--- config.mk ---
export PLATFORM = asap7
export DESIGN_NAME = control_unit
export DESIGN_NICKNAME = d
export VERILOG_FILES = /design/src/rtl/control_unit_pkg.sv /design/src/rtl/control_unit_op_decode.sv /design/src/rtl/control_unit.sv
export SDC_FILE = /design/constraint.sdc
export NUM_CORES = 1
export LEC_CHECK = 0
export ABC_AREA = 1
export BUFFER_PORTS_ARGS = -buffer_cell BUFx4_ASAP7_75t_R
export CAP_MARGIN = 20
export CORE_AREA = 1 1 9.7 9.9
export CORNER = WC
export DETAILED_ROUTE_END_ITERATION = 10
export DIE_AREA = 0 0 10.7 10.9
export MAX_ROUTING_LAYER = M5
export PLACE_DENSITY = 0.76
export SYNTH_ARGS = -nofsm -noshare
export SYNTH_HDL_FRONTEND = slang
export SYNTH_SLANG_ARGS = --single-unit
export TNS_END_PERCENT = 10
--- constraint.sdc ---
# times in ps, capacitances in fF
create_clock -name clk -period 620 [get_ports clk]
set_clock_uncertainty 20 [all_clocks]
set_input_delay 31 -clock clk [delete_from_list [all_inputs] [get_ports clk]]
set_output_delay 31 -clock clk [all_outputs]
set_load 1 [all_outputs]
--- src/rtl/control_unit_pkg.sv ---
// Shared defines for the two-byte accumulator control unit:
// opcodes, ALU flag bits, FSM states and opcode classes.
package control_unit_pkg;

    localparam int OPC_W = 8;
    typedef logic [OPC_W-1:0] opcode_t;

    localparam opcode_t OP_LOAD_I  = 8'h01;
    localparam opcode_t OP_LOAD_X  = 8'h02;
    localparam opcode_t OP_STORE_X = 8'h03;
    localparam opcode_t OP_ADD_I   = 8'h10;
    localparam opcode_t OP_ADD_X   = 8'h11;
    localparam opcode_t OP_SUB_I   = 8'h12;
    localparam opcode_t OP_SUB_X   = 8'h13;
    localparam opcode_t OP_AND_I   = 8'h14;
    localparam opcode_t OP_AND_X   = 8'h15;
    localparam opcode_t OP_OR_I    = 8'h16;
    localparam opcode_t OP_OR_X    = 8'h17;
    localparam opcode_t OP_XOR_I   = 8'h18;
    localparam opcode_t OP_XOR_X   = 8'h19;

    localparam int FLAG_Z = 0;
    localparam int FLAG_C = 1;
    localparam int FLAG_N = 2;
    localparam int FLAG_V = 3;
    localparam int FLAG_W = 4;

    typedef enum logic [2:0] {
        FETCH_OP  = 3'd0,
        DECODE    = 3'd1,
        FETCH_OPR = 3'd2,
        READ_MEM  = 3'd3,
        WRITE_MEM = 3'd4,
        EXEC      = 3'd5,
        ERROR     = 3'd6
    } state_e;

    typedef enum logic [1:0] {
        CLS_NONE     = 2'd0,
        CLS_IMM      = 2'd1,
        CLS_MEM_READ = 2'd2,
        CLS_STORE    = 2'd3
    } op_class_e;

    function automatic op_class_e op_class(input opcode_t op);
        op_class_e cls;
        case (op)
            OP_LOAD_I, OP_ADD_I, OP_SUB_I,
            OP_AND_I, OP_OR_I, OP_XOR_I:
                cls = CLS_IMM;
            OP_LOAD_X, OP_ADD_X, OP_SUB_X,
            OP_AND_X, OP_OR_X, OP_XOR_X:
                cls = CLS_MEM_READ;
            OP_STORE_X:
                cls = CLS_STORE;
            default:
                cls = CLS_NONE;
        endcase
        return cls;
    endfunction

endpackage

--- src/rtl/control_unit_op_decode.sv ---
// Combinational opcode classifier: one-hot class flags plus
// a valid bit for any defined opcode.
module op_decode
    import control_unit_pkg::*;
#(
    parameter int WIDTH = 8
) (
    input  logic [WIDTH-1:0] IR,
    output logic             valid,
    output logic             is_imm,
    output logic             is_mem_read,
    output logic             is_store
);

    op_class_e cls;

    always_comb begin
        cls         = op_class(IR[OPC_W-1:0]);
        is_imm      = 1'b0;
        is_mem_read = 1'b0;
        is_store    = 1'b0;
        unique case (1'b1)
            (cls == CLS_IMM):      is_imm      = 1'b1;
            (cls == CLS_MEM_READ): is_mem_read = 1'b1;
            (cls == CLS_STORE):    is_store    = 1'b1;
            default: ;
        endcase
        valid = is_imm | is_mem_read | is_store;
    end

endmodule

--- src/rtl/control_unit.sv ---
// Fetch/decode/execute sequencer for two-byte instructions with a
// req/ack memory port; every access state idles one cycle before req.
module control_unit
    import control_unit_pkg::*;
#(
    parameter int WIDTH = 8
) (
    input  logic             clk,
    input  logic             arst,
    input  logic             run,
    output logic             mem_req,
    output logic             mem_we,
    output logic [WIDTH-1:0] mem_addr,
    output logic [WIDTH-1:0] mem_wdata,
    input  logic [WIDTH-1:0] mem_rdata,
    input  logic             mem_ack,
    input  logic [WIDTH-1:0] AR,
    output logic             Exec,
    output logic [WIDTH-1:0] IR,
    output logic [WIDTH-1:0] IBR,
    output logic [WIDTH-1:0] MBR,
    output logic [WIDTH-1:0] PC,
    output logic             busy,
    output logic             error
);

    state_e           state_q;
    logic [WIDTH-1:0] pc_q;
    logic [WIDTH-1:0] pc_d;
    logic [WIDTH-1:0] ir_q;
    logic [WIDTH-1:0] ibr_q;
    logic [WIDTH-1:0] mbr_q;
    logic [WIDTH-1:0] addr_q;
    logic             req_q;
    logic             we_q;
    logic             exec_q;

    logic op_valid;
    logic op_imm;
    logic op_mem_read;
    logic op_store;

    op_decode #(
        .WIDTH(WIDTH)
    ) u_dec (
        .IR         (ir_q),
        .valid      (op_valid),
        .is_imm     (op_imm),
        .is_mem_read(op_mem_read),
        .is_store   (op_store)
    );

    assign pc_d = pc_q + WIDTH'(1);

    always_ff @(posedge clk or posedge arst) begin
        if (arst) begin
            state_q <= FETCH_OP;
            pc_q    <= '0;
            ir_q    <= '0;
            ibr_q   <= '0;
            mbr_q   <= '0;
            addr_q  <= '0;
            req_q   <= 1'b0;
            we_q    <= 1'b0;
            exec_q  <= 1'b0;
        end else begin
            exec_q <= 1'b0;
            unique case (state_q)
                FETCH_OP: begin
                    if (req_q) begin
                        if (mem_ack) begin
                            ir_q    <= mem_rdata;
                            pc_q    <= pc_d;
                            req_q   <= 1'b0;
                            state_q <= DECODE;
                        end
                    end else if (run) begin
                        req_q  <= 1'b1;
                        we_q   <= 1'b0;
                        addr_q <= pc_q;
                    end
                end
                DECODE: begin
                    state_q <= op_valid ? FETCH_OPR : ERROR;
                end
                FETCH_OPR: begin
                    if (req_q) begin
                        if (mem_ack) begin
                            ibr_q <= mem_rdata;
                            pc_q  <= pc_d;
                            req_q <= 1'b0;
                            if (op_imm) begin
                                exec_q  <= 1'b1;
                                state_q <= EXEC;
                            end else if (op_store) begin
                                state_q <= WRITE_MEM;
                            end else begin
                                state_q <= READ_MEM;
                            end
                        end
                    end else begin
                        req_q  <= 1'b1;
                        we_q   <= 1'b0;
                        addr_q <= pc_q;
                    end
                end
                READ_MEM: begin
                    if (req_q) begin
                        if (mem_ack) begin
                            mbr_q   <= mem_rdata;
                            req_q   <= 1'b0;
                            exec_q  <= 1'b1;
                            state_q <= EXEC;
                        end
                    end else begin
                        req_q  <= 1'b1;
                        we_q   <= 1'b0;
                        addr_q <= ibr_q;
                    end
                end
                WRITE_MEM: begin
                    if (req_q) begin
                        if (mem_ack) begin
                            req_q   <= 1'b0;
                            we_q    <= 1'b0;
                            state_q <= FETCH_OP;
                        end
                    end else begin
                        req_q  <= 1'b1;
                        we_q   <= 1'b1;
                        addr_q <= ibr_q;
                    end
                end
                EXEC: begin
                    state_q <= FETCH_OP;
                end
                ERROR: begin
                    state_q <= ERROR;
                end
                default: begin
                    state_q <= ERROR;
                end
            endcase
        end
    end

    assign mem_req   = req_q;
    assign mem_we    = we_q;
    assign mem_addr  = addr_q;
    assign mem_wdata = AR;
    assign Exec      = exec_q;
    assign IR        = ir_q;
    assign IBR       = ibr_q;
    assign MBR       = mbr_q;
    assign PC        = pc_q;

    // Idle means parked in FETCH_OP without an outstanding request
    assign busy  = !((state_q == FETCH_OP) && !req_q) && (state_q != ERROR);
    assign error = (state_q == ERROR);

endmodule

--- asap7_excerpts/config.mk ---
# Some lines of asap7/config.mk
# The design's config.mk overrides what is set with ?=.
export DONT_USE_CELLS          = *x1p*_ASAP7* *xp*_ASAP7*
export DONT_USE_CELLS          += SDF* ICG*
export IO_PLACER_H             ?= M4
export IO_PLACER_V             ?= M5
export MIN_ROUTING_LAYER       ?= M2
export MIN_CLK_ROUTING_LAYER   ?= M4
export MAX_ROUTING_LAYER       ?= M7
--- asap7_excerpts/tech.lef ---
# Some lines of asap7/lef/asap7_tech_1x_201209.lef
LAYER M1
  TYPE ROUTING ;
  DIRECTION VERTICAL ;
  PITCH 0.036 ;
  WIDTH 0.018 ;
END M1
LAYER M2
  TYPE ROUTING ;
  DIRECTION HORIZONTAL ;
  WIDTH 0.018 ;
  PITCH 0.045 0.036 ;
END M2
LAYER M3
  TYPE ROUTING ;
  DIRECTION VERTICAL ;
  PITCH 0.036 ;
  WIDTH 0.018 ;
END M3
LAYER M4
  TYPE ROUTING ;
  DIRECTION HORIZONTAL ;
  PITCH 0.048 ;
  WIDTH 0.024 ;
END M4
LAYER M5
  TYPE ROUTING ;
  DIRECTION VERTICAL ;
  PITCH 0.048 ;
  WIDTH 0.024 ;
END M5
LAYER M6
  TYPE ROUTING ;
  DIRECTION HORIZONTAL ;
  PITCH 0.064 ;
  WIDTH 0.032 ;
END M6
LAYER M7
  TYPE ROUTING ;
  DIRECTION VERTICAL ;
  PITCH 0.064 ;
  WIDTH 0.032 ;
  TYPE ROUTING ;
  DIRECTION VERTICAL ;
END M7
# Some lines of asap7/lef/asap7sc7p5t_28_R_1x_220121a.lef
SITE asap7sc7p5t
  CLASS CORE ;
  SIZE 0.054 BY 0.270 ;
END asap7sc7p5t
--- asap7_excerpts/setRC.tcl ---
# Some lines of asap7/setRC.tcl
# kohm/um and fF/um, for estimates until the routed wires are extracted.
set_layer_rc -layer M2 -resistance 4.62311E-02 -capacitance 1.84542E-01
set_layer_rc -layer M3 -resistance 3.63251E-02 -capacitance 1.53955E-01
set_layer_rc -layer M4 -resistance 2.03083E-02 -capacitance 1.89434E-01
set_layer_rc -layer M5 -resistance 1.93005E-02 -capacitance 1.71593E-01
set_layer_rc -layer M6 -resistance 1.18619E-02 -capacitance 1.76146E-01
set_layer_rc -layer M7 -resistance 1.25311E-02 -capacitance 1.47030E-01
set_wire_rc -signal -resistance 3.23151E-02 -capacitance 1.73323E-01
set_wire_rc -clock -resistance 5.13971E-02 -capacitance 1.44549E-01
--- asap7_excerpts/cells.lib ---
/* An excerpt, not the whole library; the values are those that the flow read. Cells: for some kinds
   of gate, the type with the most total area after synthesis (run 1). Some cells of the worst setup
   path after layout (run 1) are included. Some of that path's arcs have their delay table, in full.
   Further tables are examples, with their first few index points only. Units and nominal
   conditions, the same in each file, are given once. Other cells, attributes and tables are
   omitted. */
/* asap7/lib/NLDM/asap7sc7p5t_AO_RVT_SS_nldm_211120.lib.gz */
library (asap7sc7p5t_AO_RVT_SS_nldm_211120) {
  delay_model : table_lookup;
  capacitive_load_unit (1,ff);
  leakage_power_unit : "1pW";
  time_unit : "1ps";
  voltage_unit : "1V";
  nom_temperature : 100;
  nom_voltage : 0.63;
  operating_conditions (PVT_0P63V_100C) {
    process : 1;
    temperature : 100;
    voltage : 0.63;
  }
  cell (AO21x1_ASAP7_75t_R) {
    area : 0.08748;
    leakage_power () {
      value : 1595.57;
    }
    pin (Y) {
      direction : output;
      function : "(A1 * A2) + (B)";
    }
    pin (A1) {
      direction : input;
      capacitance : 0.514506;
    }
    pin (A2) {
      direction : input;
      capacitance : 0.528252;
    }
    pin (B) {
      direction : input;
      capacitance : 0.529141;
    }
  }
}
/* asap7/lib/NLDM/asap7sc7p5t_OA_RVT_SS_nldm_211120.lib.gz */
library (asap7sc7p5t_OA_RVT_SS_nldm_211120) {
  lu_table_template (delay_template_7x7_x1) {
    variable_1 : input_net_transition;
    variable_2 : total_output_net_capacitance;
  }
  cell (OA21x2_ASAP7_75t_R) {
    area : 0.10206;
    pin (Y) {
      direction : output;
      function : "(A1 * B) + (A2 * B)";
      timing () {
        related_pin : "A2";
        timing_sense : positive_unate;
        timing_type : combinational;
        cell_rise (delay_template_7x7_x1) {
          index_1 ("5, 10, 20, 40, 80, 160, 320");
          index_2 ("1.44, 2.88, 5.76, 11.52, 23.04, 46.08, 92.16");
          values ( \
            "29.5848, 35.3592, 45.4641, 64.3641, 101.466, 175.329, 322.85", \
            "31.1378, 36.9426, 47.0642, 66.0335, 103.02, 176.994, 324.393", \
            "34.4244, 40.1702, 50.2731, 69.1992, 106.305, 180.182, 327.698", \
            "40.7443, 46.4653, 56.5357, 75.4078, 112.544, 186.43, 333.962", \
            "50.5105, 56.3339, 66.6191, 85.5884, 122.577, 196.467, 344.012", \
            "64.0367, 69.9439, 80.5234, 99.415, 136.62, 210.302, 357.714", \
            "82.2653, 89.0499, 99.8085, 118.842, 156.047, 230.186, 377.94" \
          );
        }
      }
    }
    pin (A1) {
      direction : input;
      capacitance : 0.513005;
    }
    pin (A2) {
      direction : input;
      capacitance : 0.542924;
    }
    pin (B) {
      direction : input;
      capacitance : 0.531608;
    }
  }
}
/* asap7/lib/NLDM/asap7sc7p5t_SEQ_RVT_SS_nldm_220123.lib */
library (asap7sc7p5t_SEQ_RVT_SS_nldm_220123) {
  lu_table_template (delay_template_7x7) {
    variable_1 : input_net_transition;
    variable_2 : total_output_net_capacitance;
  }
  power_lut_template (passive_power_template_7x1) {
    variable_1 : input_transition_time;
  }
  cell (DFFASRHQNx1_ASAP7_75t_R) {
    area : 0.37908;
    leakage_power () {
      value : 4004.39;
    }
    pin (QN) {
      direction : output;
      function : "IQN";
      timing () {
        related_pin : "CLK";
        timing_sense : non_unate;
        timing_type : rising_edge;
        cell_fall (delay_template_7x7) {
          index_1 ("5, 10, 20, 40, 80, 160, 320");
          index_2 ("0.72, 1.44, 2.88, 5.76, 11.52, 23.04, 46.08");
          values ( \
            "80.3453, 89.6984, 103.894, 124.444, 157.11, 215.258, 327.35", \
            "82.1774, 91.5516, 105.75, 126.286, 158.988, 217.08, 329.112", \
            "85.879, 95.2297, 109.433, 129.978, 162.66, 220.817, 332.963", \
            "92.7843, 102.134, 116.347, 136.878, 169.595, 227.733, 339.94", \
            "103.8, 113.186, 127.4, 147.952, 180.674, 238.76, 350.848", \
            "119.48, 128.851, 143.06, 163.615, 196.357, 254.443, 366.515", \
            "141.763, 151.05, 165.217, 185.76, 218.484, 276.574, 388.898" \
          );
        }
      }
    }
    pin (CLK) {
      direction : input;
      capacitance : 0.433982;
      internal_power () {
        when : "(!D * !RESETN * !SETN * !QN)";
        rise_power (passive_power_template_7x1) {
          index_1 ("5, 10");
          values ( \
            "0.212268, 0.210696" \
          );
        }
      }
    }
    pin (D) {
      direction : input;
      capacitance : 0.527811;
    }
    pin (RESETN) {
      direction : input;
      capacitance : 0.704025;
    }
    pin (SETN) {
      direction : input;
      capacitance : 1.02641;
    }
    ff (IQN,IQNN) {
      clear : "!SETN";
      clocked_on : "CLK";
      next_state : "!D";
      preset : "!RESETN";
    }
  }
}
/* asap7/lib/NLDM/asap7sc7p5t_SIMPLE_RVT_SS_nldm_211120.lib.gz */
library (asap7sc7p5t_SIMPLE_RVT_SS_nldm_211120) {
  lu_table_template (delay_template_7x7_x1) {
    variable_1 : input_net_transition;
    variable_2 : total_output_net_capacitance;
  }
  cell (NOR2x1_ASAP7_75t_R) {
    area : 0.08748;
    leakage_power () {
      value : 1352.53;
    }
    pin (Y) {
      direction : output;
      function : "(!A * !B)";
    }
    pin (A) {
      direction : input;
      capacitance : 0.940205;
    }
    pin (B) {
      direction : input;
      capacitance : 0.955654;
    }
  }
  cell (NOR2x2_ASAP7_75t_R) {
    area : 0.1458;
    pin (Y) {
      direction : output;
      function : "(!A * !B)";
      timing () {
        related_pin : "B";
        timing_sense : negative_unate;
        timing_type : combinational;
        cell_fall (delay_template_7x7_x1) {
          index_1 ("5, 10, 20, 40, 80, 160, 320");
          index_2 ("1.44, 2.88, 5.76, 11.52, 23.04, 46.08, 92.16");
          values ( \
            "10.3059, 13.9895, 21.1008, 35.1225, 63.0514, 118.84, 230.519", \
            "12.0117, 15.7406, 22.9417, 36.9486, 64.8714, 120.69, 232.24", \
            "15.6109, 19.4243, 26.5561, 40.7421, 68.6444, 124.404, 235.833", \
            "20.764, 25.9905, 34.0992, 48.1849, 76.2921, 132.044, 243.336", \
            "28.0662, 35.3628, 46.5631, 63.4651, 91.5749, 147.092, 258.34", \
            "38.5984, 48.7032, 64.3616, 87.7314, 122.444, 178.716, 288.761", \
            "54.1154, 67.5355, 89.3344, 121.215, 169.709, 239.811, 352.845" \
          );
        }
      }
    }
    pin (A) {
      direction : input;
      capacitance : 1.81013;
    }
    pin (B) {
      direction : input;
      capacitance : 1.92722;
    }
  }
}
# Cells and area after synthesis (run 1), for the excerpt's cell types
# synth_cells_by_type
lib_cell	count	area_um2
DFFASRHQNx1	46	17.438
AO21x1	36	3.149
NOR2x1	36	3.149
OA21x2	8	0.816
NOR2x2	3	0.437
types not in the excerpt (17)	148	11.533
all cells	277	36.523

# Worst setup path after layout (run 1), arc by arc
# Loads are pin plus wire capacitance. Wire resistance can move a delay away from a plain table lookup.
# layout_launch
kind	flip-flop to flip-flop
launch_clk_at_ps	85.5
# layout_arcs
lib_cell	pins	edge_in_out	input_wire_delay_ps	input_transition_ps	fanout	load_fF	arc_delay_ps	out_arrival_ps
DFFASRHQNx1	CLK->QN	rise->fall	0.0	72.7	5	3.98	133.1	218.7
NAND2x2	A->Y	fall->rise	0.2	72.6	18	15.37	84.2	303.1
NOR2x2	B->Y	rise->fall	0.5	129.7	12	8.83	68.2	371.9
AO21x1	A1->Y	fall->fall	0.2	78.1	1	1.97	56.1	428.2
NOR2x2	B->Y	fall->rise	0.1	29.4	17	13.26	57.3	485.6
OA21x2	A2->Y	rise->rise	0.9	105.8	1	0.63	51.6	538.1
# layout_path_end
arrival_ps	538.1
required_time_ps	659.1
slack_ps	120.9

==> flow_metrics.tcl, run 1 <==
set metrics [dict create \
    dieArea_um2 116.6 \
    p_comb_frac 0.565 \
    dr_total_vias 2599 \
    hp-class "input port to asynchronous set/reset pin" \
    path_cells "NAND2x2 > NOR2x2 > AO21x1 > NOR2x2 > OA21x2" \
    grt_pass1_wl_um 1165 \
    required_ps 659 \
    p_seq_frac 0.349 \
    synth_warnings 1 \
    p_leak_nw 447.1 \
    fp.dieW_um 10.70 \
    die_h_um 10.90 \
    yosys.area.top_type "DFFASRHQNx1" \
    grt_max_degree 34 \
    cap_viol_max_count 0 \
    worstSetupEndpointType "flop" \
    drc 0 \
    critical_path.startpoint "state_q[0]" \
    fin_nets 418 \
    multi_input_area_um2 15.27 \
    clock.fmax_mhz 2004 \
    grt_pass1_vias 2471 \
    critical_path.most_common_cell "NOR2x2" \
    ys_seq_elements 46 \
    track_usage 0.09962 \
    clkSlewWorstSetupHoldPaths_ps 73 \
    syn_avg_cell_area_um2 0.1319 \
    synth.lib_cells_used.distinct 22 \
    regToRegEndpoint "mem_addr[2]" \
    core_um2 74.65 \
    slowest_delay_ps 133 \
    rsz0062_at_grt "false" \
    maxSlewViolCount 0 \
    netlist_area_um2 36.52 \
    slowest_stage "DFFASRHQNx1" \
    post_cts.repair.setup_buffers 0 \
    final_cell_count_no_fill 463 \
    cts_buffers 5 \
    postSynthCellCount 277 \
    io_buffers 56 \
    drive_above_1_share 0.3083 \
    num_antenna_cells 0 \
    critPathKind "flop to flop" \
    synth_common_cells "INVx1, DFFASRHQNx1, AO21x1, NOR2x1, NAND2x1" \
    yosysSeqAreaShare 0.4774 \
    r2r_cells 5 \
    postCtsHoldBufs 25 \
    grt.overflow.total 0 \
    cp.arrival_ps 538 \
    crit_buf_inv 0 \
    status "finished, final reports clean" \
    crit_family "simple AND/OR/NAND/NOR gates" \
    path_max_fanout 18 \
    placed_cells 428 \
    hold_viol 0 \
    seq_area_um2 17.44 \
    setup_tns_ps 0 \
    period_share 0.8049 \
    busiest_layer "M2" \
    irDropWorstVdd_mv 2.193 \
    cts_tree "done" \
    m2_usage 0.1761 \
    p_int_mw 0.2447 \
    drtIter0Drc 62 \
    p_per_area_mw_per_mm2 8541 \
    power_switching_mw 0.1613 \
    rows 32 \
    wl_um 702 \
    tightest_slew_ps 233.6 \
    p_clk_frac 0.086 \
    ys_top_cells_by_area "DFFASRHQNx1, AO21x1, NOR2x1" \
    first_pass_iters 3 \
    place_hpwl_um 535.5 \
    place_congestion 0.6126 \
    start_util 0.4893 \
    ys_async_sr_fraction 1.000 \
    setup_viol 0 \
    via_per_inst 5.613 \
    insertion_delay_ps 88 \
    fin_crit_ps 499.1 \
    h-tree-depth 2 \
    cts.path.max_buffers 2 \
    rrSetupSlack_ps 121 \
    final.fill_count 377 \
    start_kind "flop" \
    yosysMostFrequentCell "INVx1" \
    grt_use_m4 0.03225 \
    cts.sinks 46 \
    r2r-start "state_q[0]" \
    slew_headroom 0.2700 \
    syn_to_final_growth_pct 30.30 \
    ys.flop_type "DFFASRHQNx1" \
    detail-route-antenna-nets 0 \
    grt_util_m3 0.1492 \
    synth_top_area_share 0.4774 \
    netSwitchingFraction 0.3969 \
    ios 73 \
    wl_per_cell_um 1.516 \
    cts_root_buf "BUFx2" \
    cts.repair.resized 0 \
]
-- through the flow --
| stage | instance area, um2 | worst slack (ps) | hold WS (ps) | utilization | power (mW) |
|---|---|---|---|---|---|
| after global routing | 47.59 | 94.25 | 0.5605 | 0.6375 | 0.4244 |
| after floorplan | 38.49 | 209.9 | 21.59 | - | 0.3059 |
| after global placement | 44.91 | 141.3 | 42.02 | 0.6016 | 0.3695 |
| final | 47.59 | 120.9 | 1.339 | 0.6375 | 0.4064 |
| after detailed placement | 44.91 | 133.2 | 42.02 | 0.6016 | 0.3718 |
| after CTS | 47.44 | 118.5 | 0.1703 | 0.6355 | 0.4079 |
-- worst max-delay path by stage --
| stage | end | depth (start not counted) | slack, ps |
|---|---|---|---|
| after detailed placement | mem_addr[3] | 5 | 133 |
| after floorplan | mem_addr[0] | 7 | 210 |
| final | mem_addr[2] | 5 | 121 |
| after global routing | mem_addr[5] | 5 | 94 |
| after CTS | mem_addr[5] | 5 | 119 |
| after global placement | mem_addr[1] | 5 | 141 |
-- sequential cells by signal, indices dropped and copies added (netlist names) --
register and cells:
mem_we 1, Exec 1, mem_addr 8, IR 8
PC 8, mem_req 1, IBR 8, state_q 3
MBR 8
-- area by class of cell --
type                       count  share of cell area
clock buffer                   5            0.007659
clock inverter                 3            0.007353
inverter                      55             0.05178
multi-input combinational    159              0.3208
sequential                    46              0.3664
tap                           64             0.03922
tie                           46             0.04228
timing repair buffer          85              0.1645
-- power groups by stage --
stage	clock, mW	sequential (mW)	combinational [mW]
after floorplan	0	0.140	0.166
after global placement	0	0.143	0.226
after detailed placement	0	0.144	0.228
after CTS	0.0352	0.142	0.231
after global routing	0.0371	0.144	0.243
final	0.0350	0.142	0.230
-- worst reg2reg max path, stage delays in order, from the launching register on --
cell         delay (ps)
DFFASRHQNx1         133
NAND2x2              84
NOR2x2               69
AO21x1               56
NOR2x2               57
OA21x2               52
-- logic make-up (layout without fill, tap and decap cells) --
| group | after synthesis | count (layout) | share of synthesized area |
|---|---|---|---|
| AND/OR/NAND/NOR | 88 | 88 | 0.2180 |
| buffers and inverters | 71 | 148 | 0.1034 |
| AO/OA/AOI/OAI | 66 | 66 | 0.1780 |
| flip-flops | 46 | 46 | 0.4774 |
| XOR/XNOR | 5 | 5 | 0.02196 |
| other | 1 | 46 | 0.001198 |
-- layer usage --
metal  wire length (um)  share of wire
M7                    0              0
M3                  339           0.48
M5                   17          0.024
M2                  270           0.38
M4                   75           0.11
M6                    0              0
-- placed cells by master (no fill, tap or decap) --
| cell | count |
|---|---|
| AND2x2 | 7 |
| AND3x1 | 14 |
| AND4x1 | 2 |
| AO21x1 | 36 |
| AO21x2 | 2 |
| AOI21x1 | 9 |
| BUFx2 | 34 |
| BUFx4 | 56 |
| DFFASRHQNx1 | 46 |
| INVx1 | 51 |
| INVx2 | 4 |
| INVx4 | 1 |
| INVx6 | 1 |
| INVx8 | 1 |
| NAND2x1 | 22 |
| NAND2x2 | 1 |
| NOR2x1 | 36 |
| NOR2x2 | 3 |
| OA21x2 | 8 |
| OAI21x1 | 11 |
| OR3x1 | 3 |
| TIEHIx1 | 46 |
| XOR2x2 | 5 |
Power figures use the tool's default switching activity.
==> run 2, diff against run 1 <==
- clock period: 620 -> 470 ps (I/O delays scaled with it)
==> run 2 against run 1 <==
  * First-iteration DRC count is 19% lower
  * Global-route usage shrank 0.37 points
  * Combinational power rose by 33%
  * Non-clock buffer count fell by 2
  * Register-to-register slack got worse by 91 ps
  * Critical path type is now flop to output port
  * Critical path depth stayed put
  * Sequential power grew 32%
  * Largest power group unchanged
==> flow_metrics.tcl, run 2 (same netlist as run 1, synthesis figures left out) <==
set metrics [dict create \
    status "finished, final reports clean" \
    hold_depth 4 \
    path_cells "INVx2 > NAND2x1 > NOR2x1 > AOI21x1 > BUFx4" \
    rsz0062_at_grt "false" \
    first_pass_iters 4 \
    hp-start "mem_rdata[2]" \
    start_kind "flop" \
    crit_family "flip-flops" \
    clock.fmax_mhz 2255 \
    insertion_delay_ps 85 \
    fp.dieW_um 10.70 \
    detail-route-antenna-nets 0 \
    wl_per_cell_um 1.492 \
    crit_buf_inv 2 \
    start_util 0.4893 \
    irDropWorstVdd_mv 3.017 \
    cts.sinks 46 \
    fin_crit_ps 443.4 \
    drtIter0Drc 50 \
    path_max_fanout 7 \
    drc 0 \
    slowest_stage "DFFASRHQNx1" \
    ios 73 \
    slew_headroom 0.3706 \
    post_cts.repair.setup_buffers 0 \
    critPathKind "flop to output port" \
    period_share 0.9434 \
    cts_root_buf "BUFx2" \
    num_antenna_cells 0 \
    finalInstanceArea_um2 47.62 \
    drive_above_1_share 0.3048 \
    wl_um 688 \
    place_congestion 0.6199 \
    cts.path.max_buffers 2 \
    die_h_um 10.90 \
    r2r_cells 5 \
    tightest_slew_ps 201.4 \
    dr_total_vias 2633 \
    regToRegEndpoint "mem_addr[6]" \
    dieArea_um2 116.6 \
    hp-class "input port to flop" \
    rows 32 \
    core_um2 74.65 \
    setup_tns_ps 0 \
    hold_viol 0 \
    cap_viol_max_count 0 \
    via_per_inst 5.711 \
    cts_tree "done" \
    h-tree-depth 2 \
    rrSetupSlack_ps 30 \
    clkSlewWorstSetupHoldPaths_ps 67 \
    final_common_cell "BUFx4" \
    required_ps 427 \
    post-route-util 0.6379 \
    p_per_area_mw_per_mm2 11380 \
    worstSetupEndpointType "output port" \
    grt_max_degree 31 \
    io_buffers 56 \
    fin_nets 416 \
    maxSlewViolCount 0 \
    cp.arrival_ps 400 \
    min_to "MBR[2]" \
    place_hpwl_um 540.1 \
    grt_pass1_vias 2457 \
    track_usage 0.09592 \
    cts_buffers 5 \
    grt_pass1_wl_um 1111 \
    post_dp_cell_area_um2 45.27 \
    m2Wirelength_um 272 \
    final.fill_count 421 \
    final_cell_mix "BUFx4, INVx1, DFFASRHQNx1, TIEHIx1" \
    p_leak_nw 451.8 \
    wl_m3_um 327 \
    dr_wl_m4_um 66 \
    setup_viol 0 \
    syn_to_final_growth_pct 30.38 \
    grt.overflow.total 0 \
    r2r-start "state_q[1]" \
    slowest_delay_ps 132 \
]
[run 2: how the worst max path moves through the flow]
stage | slack (ps) | cells past startpoint | from | end
final | 27 | 5 | state_q[1] | busy
after global routing | 7 | 5 | state_q[1] | busy
after CTS | 21 | 5 | state_q[1] | busy
after detailed placement | 45 | 5 | state_q[1] | mem_addr[6]
after global placement | 54 | 5 | state_q[1] | mem_addr[1]
after floorplan | 60 | 7 | state_q[2] | mem_addr[0]
[run 2: what timing repair did]
item	in CTS	in global routing
endpoints found under the hold margin	56	0
hold buffers	21	0
gates resized for setup	0	0
[run 2: worst register-to-register path: cells and delay by family (launching register included)]
kind | cells | stage delay (ps)
DFF | 1 | 138
and+or+nand+nor | 2 | 98
buffers and inverters | 1 | 54
AOI/OAI and AO/OA | 2 | 102
[run 2: power by group]
group	internal, mW	switching (mW)
clock network	0.0210	0.0294
registers	0.151	0.0361
logic	0.161	0.143
[run 2: routing by layer]
metal / up-vias / share of wire / global-route usage
M1: 1037 / - / -
M2: 1418 / 0.40 / 0.1681
M3: 139 / 0.48 / 0.1442
M4: 39 / 0.096 / 0.02799
M5: 0 / 0.031 / 0.02088
M6: 0 / 0 / -
M7: - / 0 / -
[run 2: per-stage QoR]
stage,instances,hold slack (ps),power [mW],worst slack (ps)
finish,461,4.819,0.5419,26.58
global route,461,0.1875,0.5651,6.847
CTS,461,3.072,0.5457,21.38
detailed placement,432,27.02,0.4939,45.26
global placement,432,27.02,0.4903,53.74
floorplan,322,14.09,0.4035,59.87
[run 2: area by class of cell]
class | count | area, um2 | share of cell area
Clock buffer | 7 | 0.7144 | 0.01500
Clock inverter | 1 | 0.1021 | 0.002143
Inverter | 55 | 2.464 | 0.05175
Multi-Input combinational cell | 159 | 15.27 | 0.3206
Sequential cell | 46 | 17.44 | 0.3662
Tap cell | 64 | 1.866 | 0.03919
Tie cell | 46 | 2.012 | 0.04225
Timing Repair Buffer | 83 | 7.757 | 0.1629
==> run 3, diff against run 2 <==
- clock period: 470 -> 540 ps (I/O delays scaled with it)
==> run 3 against run 2 <==
  * Global-route usage rose by 0.34 points
  * Via count rose by 1.7%
  * Critical path depth did not move
  * Sequential share of layout area rose by 0.090 points
  * Core utilization fell by 0.16 points
  * Routed wire length rose by 3.6%
  * Largest power group unchanged
==> flow_metrics.tcl, run 3 (same netlist as run 1, synthesis figures left out) <==
set metrics [dict create \
    status "finished, final reports clean" \
    via_per_inst 5.794 \
    cts_tree "done" \
    slowest_delay_ps 136 \
    final.fill_count 426 \
    p_leak_nw 445.9 \
    p_per_area_mw_per_mm2 9786 \
    cp.arrival_ps 488 \
    rows 32 \
    io_buffers 56 \
    cts_root_buf "BUFx2" \
    cts.path.max_buffers 2 \
    core_um2 74.65 \
    cts_buffers 5 \
    drtIter0Drc 63 \
    place_congestion 0.5826 \
    maxSlewViolCount 0 \
    h-tree-depth 2 \
    period_share 0.8335 \
    placed_cells 430 \
    ios 73 \
    wl_um 713 \
    clkSlewWorstSetupHoldPaths_ps 61 \
    tightest_slew_ps 226.1 \
    critical_path.most_common_cell "NOR2x2" \
    cts.sinks 46 \
    final_common_cell "BUFx4" \
    slew_headroom 0.2934 \
    cap_viol_max_count 0 \
    start_util 0.4893 \
    final_cell_mix "BUFx4, INVx1, DFFASRHQNx1, TIEHIx1" \
    required_ps 578 \
    drc 0 \
    setup_tns_ps 0 \
    path_max_fanout 17 \
    worstSetupEndpointType "flop" \
    grt_max_degree 32 \
    fin_nets 418 \
    detail-route-antenna-nets 0 \
    hold_viol 0 \
    crit_buf_inv 1 \
    grt_pass1_wl_um 1147 \
    track_usage 0.09937 \
    clock.fmax_mhz 2222 \
    start_kind "flop" \
    first_pass_iters 3 \
    crit_family "flip-flops" \
    dieArea_um2 116.6 \
    dr_total_vias 2677 \
    grt.overflow.total 0 \
    critPathKind "flop to flop" \
    fp.dieW_um 10.70 \
    place_hpwl_um 541.5 \
    final_cell_count_no_fill 462 \
    grt_pass1_vias 2469 \
    rsz0062_at_grt "false" \
    setup_viol 0 \
    fin_crit_ps 450.1 \
    post_cts.repair.setup_buffers 0 \
    irDropWorstVdd_mv 2.522 \
    syn_to_final_growth_pct 30.06 \
    drive_above_1_share 0.3065 \
    die_h_um 10.90 \
    num_antenna_cells 0 \
    hp-class "input port to asynchronous set/reset pin" \
    holdWs_ps 0.4250 \
    slowest_stage "DFFASRHQNx1" \
    insertion_delay_ps 82 \
    path_cells "INVx2 > NOR2x2 > AO21x1 > NOR2x2 > OA21x2" \
    wl_per_cell_um 1.543 \
]
## run 3: what timing repair did
item | CTS | global route
gates resized for setup | 0 | 0
hold buffers | 21 | 4
endpoints found under the hold margin | 57 | 4
## run 3: through the flow
step / instance area (um2) / setup WS (ps) / power (mW) / util
3_5_place_dp: 45.07 / 99.30 / 0.4291 / 0.6037
4_1_cts: 47.21 / 90.62 / 0.4669 / 0.6324
6_report: 47.50 / 89.93 / 0.4648 / 0.6363
3_3_place_gp: 45.07 / 107.1 / 0.4255 / 0.6037
5_1_grt: 47.50 / 75.21 / 0.4853 / 0.6363
2_1_floorplan: 38.49 / 129.9 / 0.3512 / -
## run 3: report_power, final
group	total [mW]	internal, mW	switching [mW]
sequential	0.162	0.131	0.0308
clock	0.0370	0.0130	0.0240
combinational	0.266	0.139	0.126
total	0.465	0.284	0.181
## run 3: path summary, 6_finish.rpt
kind                         startpoint           to  slack, ps  depth (start not counted)
max in group asynchronous          arst        PC[3]        349                          4
setup reg to reg             state_q[1]  mem_addr[6]         90                          5
min in group clk           mem_rdata[1]        IR[1]          7                          4
hold reg to reg                   PC[7]        PC[7]         75                          1
hold / removal                     arst  mem_addr[4]        0.4                          3
setup / recovery             state_q[1]  mem_addr[6]         90                          5
## run 3: area by class of cell
cell class,count,area (um2),share of cell area
multi-input cells,159,15.27,0.3214
clock inverters,1,0.07290,0.001535
flip-flops and latches,46,17.44,0.3671
tie cells,46,2.012,0.04236
clock buffers,6,0.5395,0.01136
repair buffers,85,7.844,0.1651
inverters,55,2.464,0.05187
well taps,64,1.866,0.03929
## run 3: tightest hold or removal path: cells and delay by family
kind / cells / cell delay [ps]
buffers and inverters: 3 / 139
## run 3: per-layer routing
metal | part of all wire | global-route usage | wire [um] | vias to the layer above
M4 | 0.10 | 0.02906 | 71 | 37
M5 | 0.021 | 0.01592 | 15 | 0
M3 | 0.49 | 0.1557 | 352 | 161
M7 | 0 | - | 0 | -
M6 | 0 | - | 0 | 0
M2 | 0.38 | 0.1715 | 273 | 1439
M1 | - | - | - | 1040
